$ cat config.mk
export PLATFORM = ihp-sg13g2
export DESIGN_NAME = hex_display_sched
export DESIGN_NICKNAME = d
export VERILOG_FILES = /design/src/rtl/hex_sched_pkg.sv /design/src/rtl/hex7seg_dec.sv /design/src/rtl/hex_display_sched.sv
export SDC_FILE = /design/constraint.sdc
export NUM_CORES = 1
export LEC_CHECK = 0
export BUFFER_PORTS_ARGS = -buffer_cell sg13g2_buf_4
export CAP_MARGIN = 5
export CORE_MARGIN = 20
export CORE_UTILIZATION = 29
export CTS_BUF_LIST = sg13g2_buf_4
export DETAILED_ROUTE_END_ITERATION = 16
export SLEW_MARGIN = 20
export SYNTH_ARGS = -nofsm -noshare
export SYNTH_HDL_FRONTEND = slang
export SYNTH_SLANG_ARGS = --single-unit
$ cat constraint.sdc
create_clock -name ck -period 1.6 [get_ports ck]
set_input_delay 0.16 -clock ck [delete_from_list [all_inputs] [get_ports ck]]
set_output_delay 0.16 -clock ck [all_outputs]
set_load 0.01 [all_outputs]
$ cat src/rtl/hex_sched_pkg.sv
// Shared types and constants for the hex display scheduler: FSM states,
// the blank segment pattern and the active-low hex glyph table.
package hex_sched_pkg;

  typedef enum logic [1:0] {
    IDLE    = 2'd0,
    SHOW    = 2'd1,
    RELEASE = 2'd2
  } state_t;

  localparam logic [6:0] SEG_OFF = 7'h7F;

  // Index = nibble value; bit6=g ... bit0=a, active low.
  localparam logic [6:0] SEG_GLYPH [16] = '{
    7'h40, 7'h79, 7'h24, 7'h30, 7'h19, 7'h12, 7'h02, 7'h78,
    7'h00, 7'h10, 7'h08, 7'h03, 7'h46, 7'h21, 7'h06, 7'h0E
  };

endpackage

$ cat src/rtl/hex7seg_dec.sv
// Combinational nibble to active-low 7-segment glyph decoder.
module hex7seg_dec
  import hex_sched_pkg::*;
(
  input  logic [3:0] nib_i,
  output logic [6:0] seg_o
);

  assign seg_o = SEG_GLYPH[nib_i];

endmodule

$ cat src/rtl/hex_display_sched.sv
// Round-robin time-slot owner of the four HEX digits with registered decode.
// Optional blinking of the owner's digits is built when HEX_DISPLAY_SCHED_BLINK_EN is defined.
module hex_display_sched
  import hex_sched_pkg::*;
#(
  parameter int NREQ        = 4,
  parameter int TICK_DIV    = 5_000_000,
  parameter int DWELL_TICKS = 8
) (
  input  logic                ck,
  input  logic                rs,
  input  logic [NREQ-1:0]     req,
  input  logic [16*NREQ-1:0]  data,
  input  logic [NREQ-1:0]     blink,
  output logic [NREQ-1:0]     grant,
  output logic                done,
  output logic [6:0]          hex0,
  output logic [6:0]          hex1,
  output logic [6:0]          hex2,
  output logic [6:0]          hex3
);

  localparam int IW = (NREQ > 1) ? $clog2(NREQ) : 1;
  localparam int TW = (TICK_DIV > 1) ? $clog2(TICK_DIV) : 1;
  localparam int DW = $clog2(DWELL_TICKS) + 1;
  localparam logic [TW-1:0] TICK_LAST  = TW'(TICK_DIV - 1);
  localparam logic [DW-1:0] DWELL_LAST = DW'(DWELL_TICKS - 1);

  if (NREQ < 2) begin : g_nreq_check
    $error("hex_display_sched: NREQ must be at least 2");
  end

  // First set request at or above ptr, wrapping around.
  function automatic logic [IW-1:0] rr_pick(input logic [NREQ-1:0] r,
                                            input logic [IW-1:0]   ptr);
    logic [IW-1:0] win;
    logic          found;
    win   = '0;
    found = 1'b0;
    for (int i = 0; i < NREQ; i++) begin
      int idx;
      idx = (int'(ptr) + i) % NREQ;
      if (!found && r[idx]) begin
        win   = IW'(idx);
        found = 1'b1;
      end
    end
    return win;
  endfunction

  state_t          state_q, state_d;
  logic [NREQ-1:0] grant_q, grant_d;
  logic [IW-1:0]   owner_q, owner_d;
  logic [IW-1:0]   ptr_q, ptr_d;
  logic [TW-1:0]   tick_q, tick_d;
  logic [DW-1:0]   dwell_q, dwell_d;
  logic            done_q, done_d;
  logic [3:0][6:0] hex_q, hex_d;

  logic [IW-1:0]   win;
  logic            tick;
  logic            slot_exit;
  logic            blank;
  logic [15:0]     own_data;
  logic [3:0][6:0] seg;

  assign win       = rr_pick(req, ptr_q);
  assign tick      = (tick_q == TICK_LAST);
  assign slot_exit = (state_q == SHOW) &&
                     ((tick && (dwell_q == DWELL_LAST)) || !req[owner_q]);
  assign own_data  = data[{owner_q, 4'b0000} +: 16];

  for (genvar g = 0; g < 4; g++) begin : g_dec
    hex7seg_dec u_dec (
      .nib_i (own_data[4*g +: 4]),
      .seg_o (seg[g])
    );
  end

`ifdef HEX_DISPLAY_SCHED_BLINK_EN
  logic phase_q, phase_d;

  always_comb begin
    phase_d = phase_q;
    if (state_q == IDLE && |req)     phase_d = 1'b0;
    else if (state_q == SHOW && tick) phase_d = ~phase_q;
  end

  always_ff @(posedge ck) begin
    if (rs) phase_q <= 1'b0;
    else    phase_q <= phase_d;
  end

  assign blank = blink[owner_q] & phase_q;
`else
  logic unused_blink;
  assign unused_blink = ^blink;
  assign blank        = 1'b0;
`endif

  always_comb begin
    // NOTE: every next-state signal takes its held value first, so no path leaves one unassigned and infers a latch.
    state_d = state_q;
    grant_d = grant_q;
    owner_d = owner_q;
    ptr_d   = ptr_q;
    tick_d  = tick_q;
    dwell_d = dwell_q;
    done_d  = 1'b0;
    case (state_q)
      IDLE: begin
        if (|req) begin
          grant_d = NREQ'(1) << win;
          owner_d = win;
          ptr_d   = IW'((int'(win) + 1) % NREQ);
          tick_d  = '0;
          dwell_d = '0;
          state_d = SHOW;
        end
      end
      SHOW: begin
        tick_d = tick ? '0 : tick_q + 1'b1;
        if (tick) dwell_d = dwell_q + 1'b1;
        if (slot_exit) begin
          grant_d = '0;
          done_d  = 1'b1;
          state_d = RELEASE;
        end
      end
      RELEASE: state_d = IDLE;
      default: state_d = IDLE;
    endcase
  end

  // The digits go dark on the exit edge together with grant.
  always_comb begin
    hex_d = {4{SEG_OFF}};
    if (state_q == SHOW && !slot_exit && !blank) hex_d = seg;
  end

  // NOTE: sequential state uses non-blocking assignments so every register samples pre-edge values.
  always_ff @(posedge ck) begin
    if (rs) begin
      state_q <= IDLE;
      grant_q <= '0;
      owner_q <= '0;
      ptr_q   <= '0;
      tick_q  <= '0;
      dwell_q <= '0;
      done_q  <= 1'b0;
      hex_q   <= {4{SEG_OFF}};
    end else begin
      state_q <= state_d;
      grant_q <= grant_d;
      owner_q <= owner_d;
      ptr_q   <= ptr_d;
      tick_q  <= tick_d;
      dwell_q <= dwell_d;
      done_q  <= done_d;
      hex_q   <= hex_d;
    end
  end

  assign grant = grant_q;
  assign done  = done_q;
  assign hex0  = hex_q[0];
  assign hex1  = hex_q[1];
  assign hex2  = hex_q[2];
  assign hex3  = hex_q[3];

endmodule

# After elaboration in Yosys (flattened, before gate mapping)
# Memories as Yosys holds them, arrays and structs flattened. A register that Yosys moved wholly into a read port is not among the register bits.
# Cells that the tools add are included.
# totals
ramBits	0
inputBits	74
reg_bits	38
latch_bits	0
rom_bits	448
n_memories	4
# memory_table
memory	depth	word_bits	read_ports	rd_clocked_by_memory_dff	wr	line_no	source
(name not given)	16	7	1	1	0	hex7seg_dec.sv:9	assign seg_o = SEG_GLYPH[nib_i];
(name not given)	16	7	1	1	0	hex7seg_dec.sv:9	
(name not given)	16	7	1	1	0	hex7seg_dec.sv:9	
(name not given)	16	7	1	1	0	hex7seg_dec.sv:9	
# classes
n_reduce_logical	25
n_eq_ne	6
shift	2
n_mux	33
add_sub_neg	6
n_bitwise	9
div_mod_pow	0
order_cmp	5
n_mul	0
# ops
operator	count
indexed part select 64 x 7 -> 16 bit	1
two-way mux 23 bit	2
one-hot mux 23 bit (2 select lines)	1
adder 23 x 1 -> 23 bit (second input constant)	1
equality test 23 bit (second input constant)	1
NOT 4 -> 5 bit	4
two-way mux 4 bit	4
one-hot mux 4 bit (2 select lines)	2
< comparator 3 x 4 -> 1 bit (second input constant)	3
two-way mux 1 bit	12
two-way mux 2 bit	6
binary-select mux 1 bit (select 2 bit)	5
OR reduction 2 bit	5
logical AND 1 bit	6
< comparator 2 x 3 -> 1 bit (second input constant)	2
!= test 2 bit (second input constant)	3
AND reduction 2 bit	3
AND reduction 3 bit	2
zero test 1 bit	5
adder 2 x 1 -> 2 bit (second input constant)	2
adder 2 bit (second input constant)	2
adder 4 x 1 -> 4 bit (second input constant)	1
equality test 4 x 3 -> 1 bit (second input constant)	1
one-hot mux 2 bit (2 select lines)	1
other kinds (8)	11

# Longest topological paths before layout
# Gate-level depths: netlist of the first run.
# logic_depth
word_depth	17
mapped_depth	8

# Modules after synthesis
# A second synthesis of the first run with hierarchy kept.
# unflattened
hier_cells	483
area_unflattened_um2	7995.5
# by_module_without_submodules
module	cells_per_inst	area_per_inst_um2	instances
hex_display_sched	336	6361.2	1
hex7seg_dec (g_dec[2].u_dec)	38	448.1	1
hex7seg_dec (g_dec[3].u_dec)	39	442.6	1
hex7seg_dec (g_dec[1].u_dec)	36	395.4	1
hex7seg_dec (g_dec[0].u_dec)	34	348.2	1

# Worst setup path after synthesis of the first run
# No wires, ideal clock.
# synth_timing
path_kind	flip-flop to flip-flop
from	register tick_q[0]
to	register hex_q, in the netlist hex3[3]
n_path_buf	2
setup_ns	0.126
t_required_ns	1.474
stages_incl_launch_ff	8
path_slack_ns	0.343
t_arrival_ns	1.131
cell_sequence	dfrbpq_1 -> nand3_1 -> nor4_2 -> nand4_1 -> and3_1 -> buf_8 -> buf_16 -> o21ai_1
# synth_between
elab_chain_cells	8
# synth_rtl
element	line_no	source
start, declared	hex_display_sched.sv:55	logic [TW-1:0] tick_q, tick_d;
start signal, assigned	hex_display_sched.sv:157	tick_q <= tick_d;
equality test 23 bit	hex_display_sched.sv:68	assign tick = (tick_q == TICK_LAST);
logical AND 1 bit	hex_display_sched.sv:70	((tick && (dwell_q == DWELL_LAST)) || !req[owner_q]);
logical OR 1 bit	hex_display_sched.sv:70	
logical AND 1 bit	hex_display_sched.sv:69	assign slot_exit = (state_q == SHOW) &&
zero test 1 bit	hex_display_sched.sv:138	if (state_q == SHOW && !slot_exit && !blank) hex_d = seg;
logical AND 1 bit	hex_display_sched.sv:138	
NOT 1 bit (no source line)	n/a	
OR reduction 2 bit (no source line)	n/a	
end, declared	hex_display_sched.sv:58	logic [3:0][6:0] hex_q, hex_d;
# Every way passes these cells.
# A chain may end at the register's enable or synchronous reset.

# Final worst setup path of the first run
# layout_timing
from	register tick_q[0]
to	register tick_q[18]
# layout_between
elab_chain_cells	3
word_cells_on_any_way	4
classes_between	add/sub (1); eq/ne (1); mux (2)
# layout_rtl
element	line_no	source
adder 23 x 1 -> 23 bit or equality test 23 bit (tied branches)	hex_display_sched.sv:122, hex_display_sched.sv:68	
two-way mux 23 bit *	hex_display_sched.sv:122	tick_d = tick ? '0 : tick_q + 1'b1;
one-hot mux 23 bit (2 select lines) *	hex_display_sched.sv:110	case (state_q)
# Every way passes the cells marked *; elsewhere a longest branch is shown, timed or not.

==> impl_metrics.csv, run 1 <==
group,metric,value,unit
run_status,status,"finished with violations",
run_status,violations,"fanout limit",
yosys,synth-seq-cells,66,
grt,grt.overflow.total,0,
yosys,avgSynthCellArea,16.1,um2
cts,cts_tree,"done",
die,core-area,25700,um2
finish,final_common_cell,"buf_4",
timing,skew,0.00520,ns
critical_path,crit_type,"reg2reg",
run,drv_cap,0,
finish,diodes,0,
grt,grt_usage,0.0522,
routing,avgViaCountPerCell,5.69,
finish,final_area,9810,um2
routing,wl_metal2,8.67,mm
die,die_h,202,um
routing,metal4_length,262,um
yosys,yosysWarnings,1,
timing,clock.fmax,683,MHz
cts,cts_buffers,17,
finish,nNetsFinal,738,
finish,drive_above_1_share,0.197,
critical_path,cp.arrival,1.63,ns
die,start_util,0.297,
finish,final_cell_mix,"121 x buf_4, 66 x dfrbpq_1, 66 x tiehi",
critical_path,cp.required,1.77,ns
finish,area_delta_synth_final,28.8,%
finish,seq_area,3230,um2
place,portBuffers,102,
cts,holdBufCountCts,0,
cts,postCtsSetupRepairBufs,0,
timing,setup_tns,0,ns
cts,cts.repair.resized,0,
grt,antenna_found_initial,0,
cts,clock_sinks,66,
yosys,synth_top_area_frac,0.424,
routing,ant_nets,0,
routing,metal3_length,6.90,mm
place,place_hpwl,12.9,mm
grt,first_global_vias,3871,
timing,timing.final.crit_share,0.915,
routing,drt_iter0_drc,205,
critical_path,end_kind,"register",
timing,setup_viol,0,
timing,fin_crit,1.46,ns
cts,clock_latency,0.29,ns
routing,drt_wl_total,15.8,mm
pwr,leakagePower,1040,nW
timing,max_slew_margin,0.853,
pwr,ir_worst_vdd,8870,uV
die,rows,42,
place,dpl_cell_area,9480,um2
pwr,p_per_area,416,nW/um2
die,well_tap_count,0,
die,dieWidth,202,um
cts,h-tree-depth,4,
yosys,ys_types,38,
timing,slew_violations,0,
min_path,hold_class,"in2reg",
die,dieArea,40800,um2
grt,grt_pass1_wl,24.7,mm
place,place.gp.congestion,0.572,
cts,cts_max_path_buffers,2,
finish,num-fill-cells,1638,
timing,worstMarginPinSlew,0.369,ns
yosys,post-synth-top-area-cell,"dfrbpq_1",
yosys,ys.flop_type,"dfrbpq_1",
cts,clk_pin_slew,0.04,ns
routing,drtPass1Iterations,4,
cts,cts_root_buf,"buf_4",
routing,vias,3845,
timing,rsz0062_at_grt,"false",
critical_path,start_kind,"register",
yosys,postSynthCellCount,473,
yosys,synthTopCellsByArea,"dfrbpq_1 42%, mux4_1 8.5%, nand3_1 6.2%",
min_path,worstHoldStart,"rs",
grt,grt_max_degree,17,
critical_path,reg2reg_from,"tick_q[0]",
timing,hold_viol_final,0,
routing,drc,0,
yosys,syn_area,7620,um2
critical_path,startpoint,"tick_q[0]",
critical_path,path_max_fanout,8,
yosys,ys_seq_area_frac,0.424,
die,io_pins,107,
finish,final_core_util,0.382,
routing,wire_per_inst,23.4,um
timing,drv_fanout,1,
finish,multi_input_area,3880,um2
==> logic make-up after synthesis <==
| kind of cell | after synthesis | share of synthesized area |
|---|---|---|
| muxes | 26 | 0.106 |
| buffers and inverters | 54 | 0.0672 |
| AOI/OAI and AO/OA | 74 | 0.0933 |
| and+or+nand+nor | 238 | 0.281 |
| xor gates and xnor gates | 14 | 0.0267 |
| other | 1 | 0.000953 |
| DFF | 66 | 0.424 |
==> sequential cells by signal, summed over array words and instances (netlist names) <==
name     count
done         1
dwell_q      4
grant        4
hex0         7
hex1         7
hex2         7
hex3         7
owner_q      2
ptr_q        2
state_q      2
tick_q      23
==> Yosys cell counts (all sizes together), types with 2 or more instances <==
cell    number
and3         5
nand2b      14
nor4         6
nand3       52
dfrbpq      66
nand3b       5
mux2         9
xnor2        8
inv         17
or3          5
a21o         4
mux4        17
o21ai       35
nor3        12
a21oi       26
a22oi        8
nand2       53
or4          2
nor2b       19
nand4       13
nor2        36
and2         9
xor2         6
buf         37
or2          6
==> final timing paths <==
| check | depth (start not counted) | to | slack [ns] |
|---|---|---|---|
| hold reg to reg | 2 | tick_q[22] | 0.30 |
| setup / recovery | 6 | tick_q[18] | 0.14 |
| hold / removal | 3 | state_q[0] | 0.19 |
| setup reg to reg | 6 | tick_q[18] | 0.14 |
==> routing by layer <==
layer	share of wire	track usage	vias up
Metal1	-	-	2055
Metal5	0	0	-
Metal4	0.017	0.000538	0
Metal2	0.55	0.133	1732
Metal3	0.44	0.0811	58
==> cell type report <==
cell class              count  share of cell area
clock buffers              17              0.0251
clock inverters            14             0.00777
inverters                  17             0.00943
multi-input cells         352               0.395
flip-flops and latches     66               0.330
tie cells                  66              0.0488
repair buffers            144               0.184
==> per-stage QoR <==
step	setup slack, ns	hold slack [ns]	total power, mW	cells
4_1_cts	0.120	0.174	4.12	676
3_5_place_dp	0.132	0.293	3.25	645
6_report	0.136	0.192	4.08	676
2_1_floorplan	0.343	0.262	2.99	538
3_3_place_gp	0.189	0.274	3.23	645
5_1_grt	0.0246	0.161	4.28	676
==> critical path, cell delays in order (launching register included) <==
cell and delay (ns):
dfrbpq_1 0.23, nand3_1 0.22, nor4_2 0.37, buf_1 0.17
and3_1 0.16, nand3_1 0.09, a22oi_1 0.10
==> power by group <==
group	internal [mW]	switching [mW]
clock network	0.413	0.432
logic	0.479	0.466
registers	2.26	0.0351
total	3.15	0.934
No activity file was read; power rests on OpenSTA's default activity.
==> inputs of run 2 (changes only) <==
--- a/config.mk
+++ b/config.mk
@@ -11,6 +11,7 @@
 export CORE_UTILIZATION = 29
 export CTS_BUF_LIST = sg13g2_buf_4
 export DETAILED_ROUTE_END_ITERATION = 16
+export PLACE_DENSITY = 0.52
 export SLEW_MARGIN = 20
 export SYNTH_ARGS = -nofsm -noshare
 export SYNTH_HDL_FRONTEND = slang
==> constraint.sdc (replaced) <==
create_clock -name ck -period 1.2 [get_ports ck]
set_input_delay 0.12 -clock ck [delete_from_list [all_inputs] [get_ports ck]]
set_output_delay 0.12 -clock ck [all_outputs]
set_load 0.01 [all_outputs]
==> impl_metrics.csv, run 2 (same netlist as run 1, synthesis figures left out) <==
group,metric,value,unit
timing,rsz0062_at_grt,"true",
grt,grt_pass1_wl,26.3,mm
die,dieWidth,202,um
run_status,violations,"fanout limit, setup timing",
finish,seq_area,3250,um2
grt,antenna_found_initial,0,
critical_path,reg2reg_from,"tick_q[2]",
critical_path,crit_chain,"nand3_1 -> buf_4 -> nor4_2 -> buf_1 -> nand3_1 -> buf_2 -> buf_8 -> o21ai_1 -> a22oi_1",
routing,drt_iter0_drc,192,
routing,drt_wl_total,17.0,mm
cts,cts_tree,"done",
finish,diodes,0,
critical_path,critPathMaxStageDelay,0.19,ns
timing,setup_viol,30,
finish,nNetsFinal,815,
run_status,status,"finished with violations",
critical_path,cpMostUsedCell,"nand3_1",
pwr,ir_worst_vdd,3350,uV
place,dpl_cell_area,10100,um2
cts,clock_sinks,66,
finish,largest_reg_flops,23,
finish,num-fill-cells,1609,
min_path,holdPathStages,5,
routing,vias,4045,
finish,final_area,10800,um2
die,dieArea,40800,um2
die,die_h,202,um
place,place.gp.congestion,0.586,
critical_path,end_kind,"register",
timing,timing.final.crit_share,1.05,
critical_path,cp.arrival,1.42,ns
routing,ant_nets,0,
timing,fin_crit,1.26,ns
finish,final_cell_mix,"126 x buf_4, 79 x buf_1, 66 x tiehi",
grt,grtUsagemetal4,0,
critical_path,timing.rr.end,"dwell_q[3]",
grt,grt_util_metal3,0.0872,
cts,clk_pin_slew,0.05,ns
timing,max_slew_margin,0.885,
pwr,p_per_area,520,nW/um2
critical_path,reg2reg_slack,-0.06,ns
min_path,hold_class,"in2reg",
die,rows,42,
timing,fin_ws,-0.0563,ns
routing,drtPass1Iterations,4,
die,start_util,0.297,
finish,final_common_cell,"buf_4",
critical_path,rr_worst_depth,9,
run,drv_cap,0,
routing,wl_metal2,9.36,mm
cts,cts_root_buf,"buf_4",
grt,metal2_usage,0.140,
die,well_tap_count,0,
min_path,min_to,"grant[0]",
finish,stdcell_count,753,
die,core-area,25700,um2
critical_path,crit_type,"reg2reg",
finish,top_register,"tick_q",
routing,wire_per_inst,22.6,um
cts,cts_buffers,17,
timing,hold_ws,0.213,ns
grt,grt_usage,0.0552,
finish,multi_input_area,3930,um2
pwr,total_power,5.62,mW
place,placed_cells,711,
timing,setup_tns,-0.404,ns
grt,grt_max_degree,17,
finish,area_delta_synth_final,41.7,%
timing,slew_violations,0,
timing,drv_fanout,1,
place,place_hpwl,13.4,mm
pwr,leakagePower,993,nW
grt,first_global_vias,4181,
critical_path,crit_family,"buffers and inverters",
critical_path,cp.required,1.37,ns
die,io_pins,107,
place,portBuffers,102,
grt,grt.overflow.total,0,
timing,hold_viol_final,0,
routing,avgViaCountPerCell,5.37,
finish,drive_above_1_share,0.248,
critical_path,cp.buffers_inverters,4,
critical_path,path_max_fanout,4,
min_path,worstHoldStart,"req[1]",
critical_path,cp_slowest_cell,"dfrbpq_2",
routing,metal3_length,7.39,mm
cts,cts_max_path_buffers,2,
routing,drc,0,
critical_path,start_kind,"register",
timing,worstMarginPinSlew,0.288,ns
routing,metal4_length,229,um
timing,skew,0.00810,ns
timing,clock.fmax,796,MHz
grt,grt-busiest-layer,"Metal2",
cts,h-tree-depth,4,
cts,clock_latency,0.30,ns
run 2: changes by cell type in the layout (fill, tap and decap cells not counted), sizes merged:
cell	change
dlygate4sd3	+1
buf	+76
run 2: worst max-delay path by stage:
stage | startpoint | endpoint | slack [ns] | cells past startpoint
global placement | tick_q[15] | hex1[5] | -0.07 | 6
global route | tick_q[2] | dwell_q[3] | -0.15 | 9
detailed placement | tick_q[15] | hex1[4] | -0.08 | 6
finish | tick_q[2] | dwell_q[3] | -0.06 | 9
CTS | tick_q[4] | dwell_q[3] | -0.07 | 9
floorplan | tick_q[15] | hex3[3] | -0.04 | 7
run 2: layer usage:
metal	part of all wire	vias to the layer above
Metal5	0	-
Metal4	0.013	0
Metal3	0.44	53
Metal2	0.55	1782
Metal1	-	2210
run 2: final cells by class:
type / instances / share of cell area
clock buffers: 17 / 0.0229
clock inverters: 14 / 0.00706
inverters: 17 / 0.00857
multi-input cells: 352 / 0.364
flip-flops and latches: 66 / 0.301
tie cells: 66 / 0.0444
repair buffers: 221 / 0.252
run 2: power breakdown:
part           switching [mW]  internal, mW  total (mW)
clock network           0.579         0.550        1.13
registers              0.0462          3.01        3.06
logic                   0.672         0.757        1.43
run 2: tightest hold or removal path: cells and delay by family:
family / cells / cell delay, ns
simple gates: 2 / 0.19
buf+inv: 1 / 0.08
compound gates: 2 / 0.08
run 2: stage by stage:
stage / utilization / setup slack (ns)
2_1_floorplan: - / -0.0411
3_3_place_gp: 0.394 / -0.0739
3_5_place_dp: 0.394 / -0.0826
4_1_cts: 0.412 / -0.0661
5_1_grt: 0.420 / -0.150
6_report: 0.420 / -0.0563
run 2: what timing repair did:
| action | in CTS | in global routing |
|---|---|---|
| setup endpoints to repair | 45 | 54 |
| hold endpoints to repair | 2 | 0 |
| pin swaps | 8 | 16 |
| gates resized for setup | 24 | 23 |
| hold buffers | 1 | 0 |
| setup buffers | 1 | 9 |
==> inputs of run 3 (changes only) <==
--- a/config.mk
+++ b/config.mk
@@ -8,10 +8,10 @@
 export BUFFER_PORTS_ARGS = -buffer_cell sg13g2_buf_4
 export CAP_MARGIN = 5
 export CORE_MARGIN = 20
-export CORE_UTILIZATION = 29
+export CORE_UTILIZATION = 60
 export CTS_BUF_LIST = sg13g2_buf_4
 export DETAILED_ROUTE_END_ITERATION = 16
-export PLACE_DENSITY = 0.52
+export PLACE_DENSITY = 0.9
 export SLEW_MARGIN = 20
 export SYNTH_ARGS = -nofsm -noshare
 export SYNTH_HDL_FRONTEND = slang
==> constraint.sdc (replaced) <==
create_clock -name ck -period 1.5 [get_ports ck]
set_input_delay 0.15 -clock ck [delete_from_list [all_inputs] [get_ports ck]]
set_output_delay 0.15 -clock ck [all_outputs]
set_load 0.01 [all_outputs]
==> impl_metrics.csv, run 3 (same netlist as run 1, synthesis figures left out) <==
group,metric,value,unit
finish,nNetsFinal,743,
timing,fin_crit,1.40,ns
min_path,worstHoldStart,"req[1]",
pwr,ir_worst_vdd,6230,uV
timing,setup_tns,0,ns
timing,slew_violations,0,
finish,top_register,"tick_q",
critical_path,rr_worst_depth,7,
grt,grt_usage,0.0939,
routing,ant_nets,0,
grt,grt.overflow.total,0,
die,start_util,0.619,
cts,cts_tree,"done",
run_status,violations,"fanout limit",
timing,rsz0062_at_grt,"false",
timing,hold_viol_final,0,
grt,grt_max_degree,17,
finish,final_common_cell,"buf_4",
grt,grt_pass1_wl,25.3,mm
routing,vias,4082,
routing,drt_wl_total,16.4,mm
routing,avgViaCountPerCell,5.99,
die,core-area,12300,um2
min_path,hold_class,"in2reg",
routing,wire_per_inst,24.0,um
timing,clock.fmax,714,MHz
pwr,leakagePower,227,nW
cts,cts_root_buf,"buf_4",
timing,setup_viol,0,
die,die_h,153,um
grt,antenna_found_initial,0,
critical_path,endpoint,"hex3[3]",
timing,skew,0.00869,ns
place,placed_cells,644,
place,portBuffers,102,
run_status,status,"finished with violations",
finish,diodes,0,
critical_path,reg2reg_slack,0.1,ns
finish,num-fill-cells,476,
cts,h-tree-depth,4,
routing,drtPass1Iterations,4,
die,dieWidth,153,um
timing,worstMarginPinSlew,0.323,ns
finish,stdcell_count,681,
cts,clk_pin_slew,0.04,ns
grt,first_global_vias,3866,
die,dieArea,23300,um2
die,io_pins,107,
critical_path,startpoint,"owner_q[0]",
routing,drc,0,
critical_path,path_max_fanout,7,
critical_path,cp.required,1.65,ns
pwr,total_power,4.35,mW
critical_path,cp.arrival,1.55,ns
critical_path,crit_type,"reg2reg",
finish,final_cell_mix,"121 x buf_4, 66 x dfrbpq_1, 66 x tiehi",
cts,clock_latency,0.28,ns
finish,largest_reg_flops,23,
die,well_tap_count,0,
cts,clock_sinks,66,
place,place_hpwl,13.2,mm
run,drv_cap,0,
finish,drive_above_1_share,0.195,
finish,final_core_util,0.800,
critical_path,reg2reg_from,"owner_q[0]",
timing,timing.final.crit_share,0.934,
critical_path,end_kind,"register",
critical_path,start_kind,"register",
timing,max_slew_margin,0.871,
pwr,p_per_area,442,nW/um2
finish,area_delta_synth_final,29.3,%
timing,drv_fanout,1,
cts,cts_max_path_buffers,2,
cts,cts_buffers,17,
die,rows,29,
critical_path,timing.rr.end,"hex3[3]",
place,place.gp.congestion,0.581,
routing,drt_iter0_drc,351,
-- run 3: per-layer routing --
metal | GRT usage | vias to the layer above | routed length (um)
Metal3 | 0.127 | 196 | 6420
Metal2 | 0.264 | 1818 | 8860
Metal4 | 0.00196 | 2 | 1060
Metal5 | 0 | - | 2
Metal1 | - | 2066 | -
-- run 3: through the flow --
stage	hold slack (ns)	setup slack, ns	cell area (um2)
floorplan	0.262	0.243	8090
global placement	0.278	0.148	9450
detailed placement	0.289	0.0994	9450
CTS	0.0109	0.0479	9780
global route	0.251	0.0111	9850
finish	0.248	0.0990	9850
-- run 3: critical path, stage by stage, from the launching register on --
cell      delay [ns]
dfrbpq_1        0.21
buf_2           0.20
mux4_1          0.30
buf_1           0.16
nand2b_1        0.09
nand2b_1        0.12
and2_1          0.10
o21ai_1         0.08
-- run 3: what timing repair did --
item / 4_1_cts / 5_1_grt
hold buffers: 0 / 1
endpoints found under the setup margin: 0 / 16
endpoints found under the hold margin: 0 / 1
gates resized for setup: 0 / 1
setup buffers: 0 / 5
-- run 3: worst min path at each step --
stage / endpoint / depth (start not counted)
4_1_cts: state_q[0] / 2
2_1_floorplan: tick_q[22] / 2
6_report: grant[1] / 5
5_1_grt: grant[1] / 5
3_3_place_gp: tick_q[22] / 2
3_5_place_dp: tick_q[22] / 2
-- run 3: power breakdown --
group          internal, mW  switching, mW
combinational         0.508          0.526
sequential             2.41         0.0376
clock                 0.440          0.433
-- run 3: area by class of cell --
class / count / area, um2 / area share
Inverter: 17 / 92.5 / 0.00939
Timing Repair Buffer: 149 / 1850 / 0.188
Clock inverter: 14 / 76.2 / 0.00774
Clock buffer: 17 / 247 / 0.0251
Multi-Input combinational cell: 352 / 3870 / 0.393
Tie cell: 66 / 479 / 0.0486
Sequential cell: 66 / 3230 / 0.328
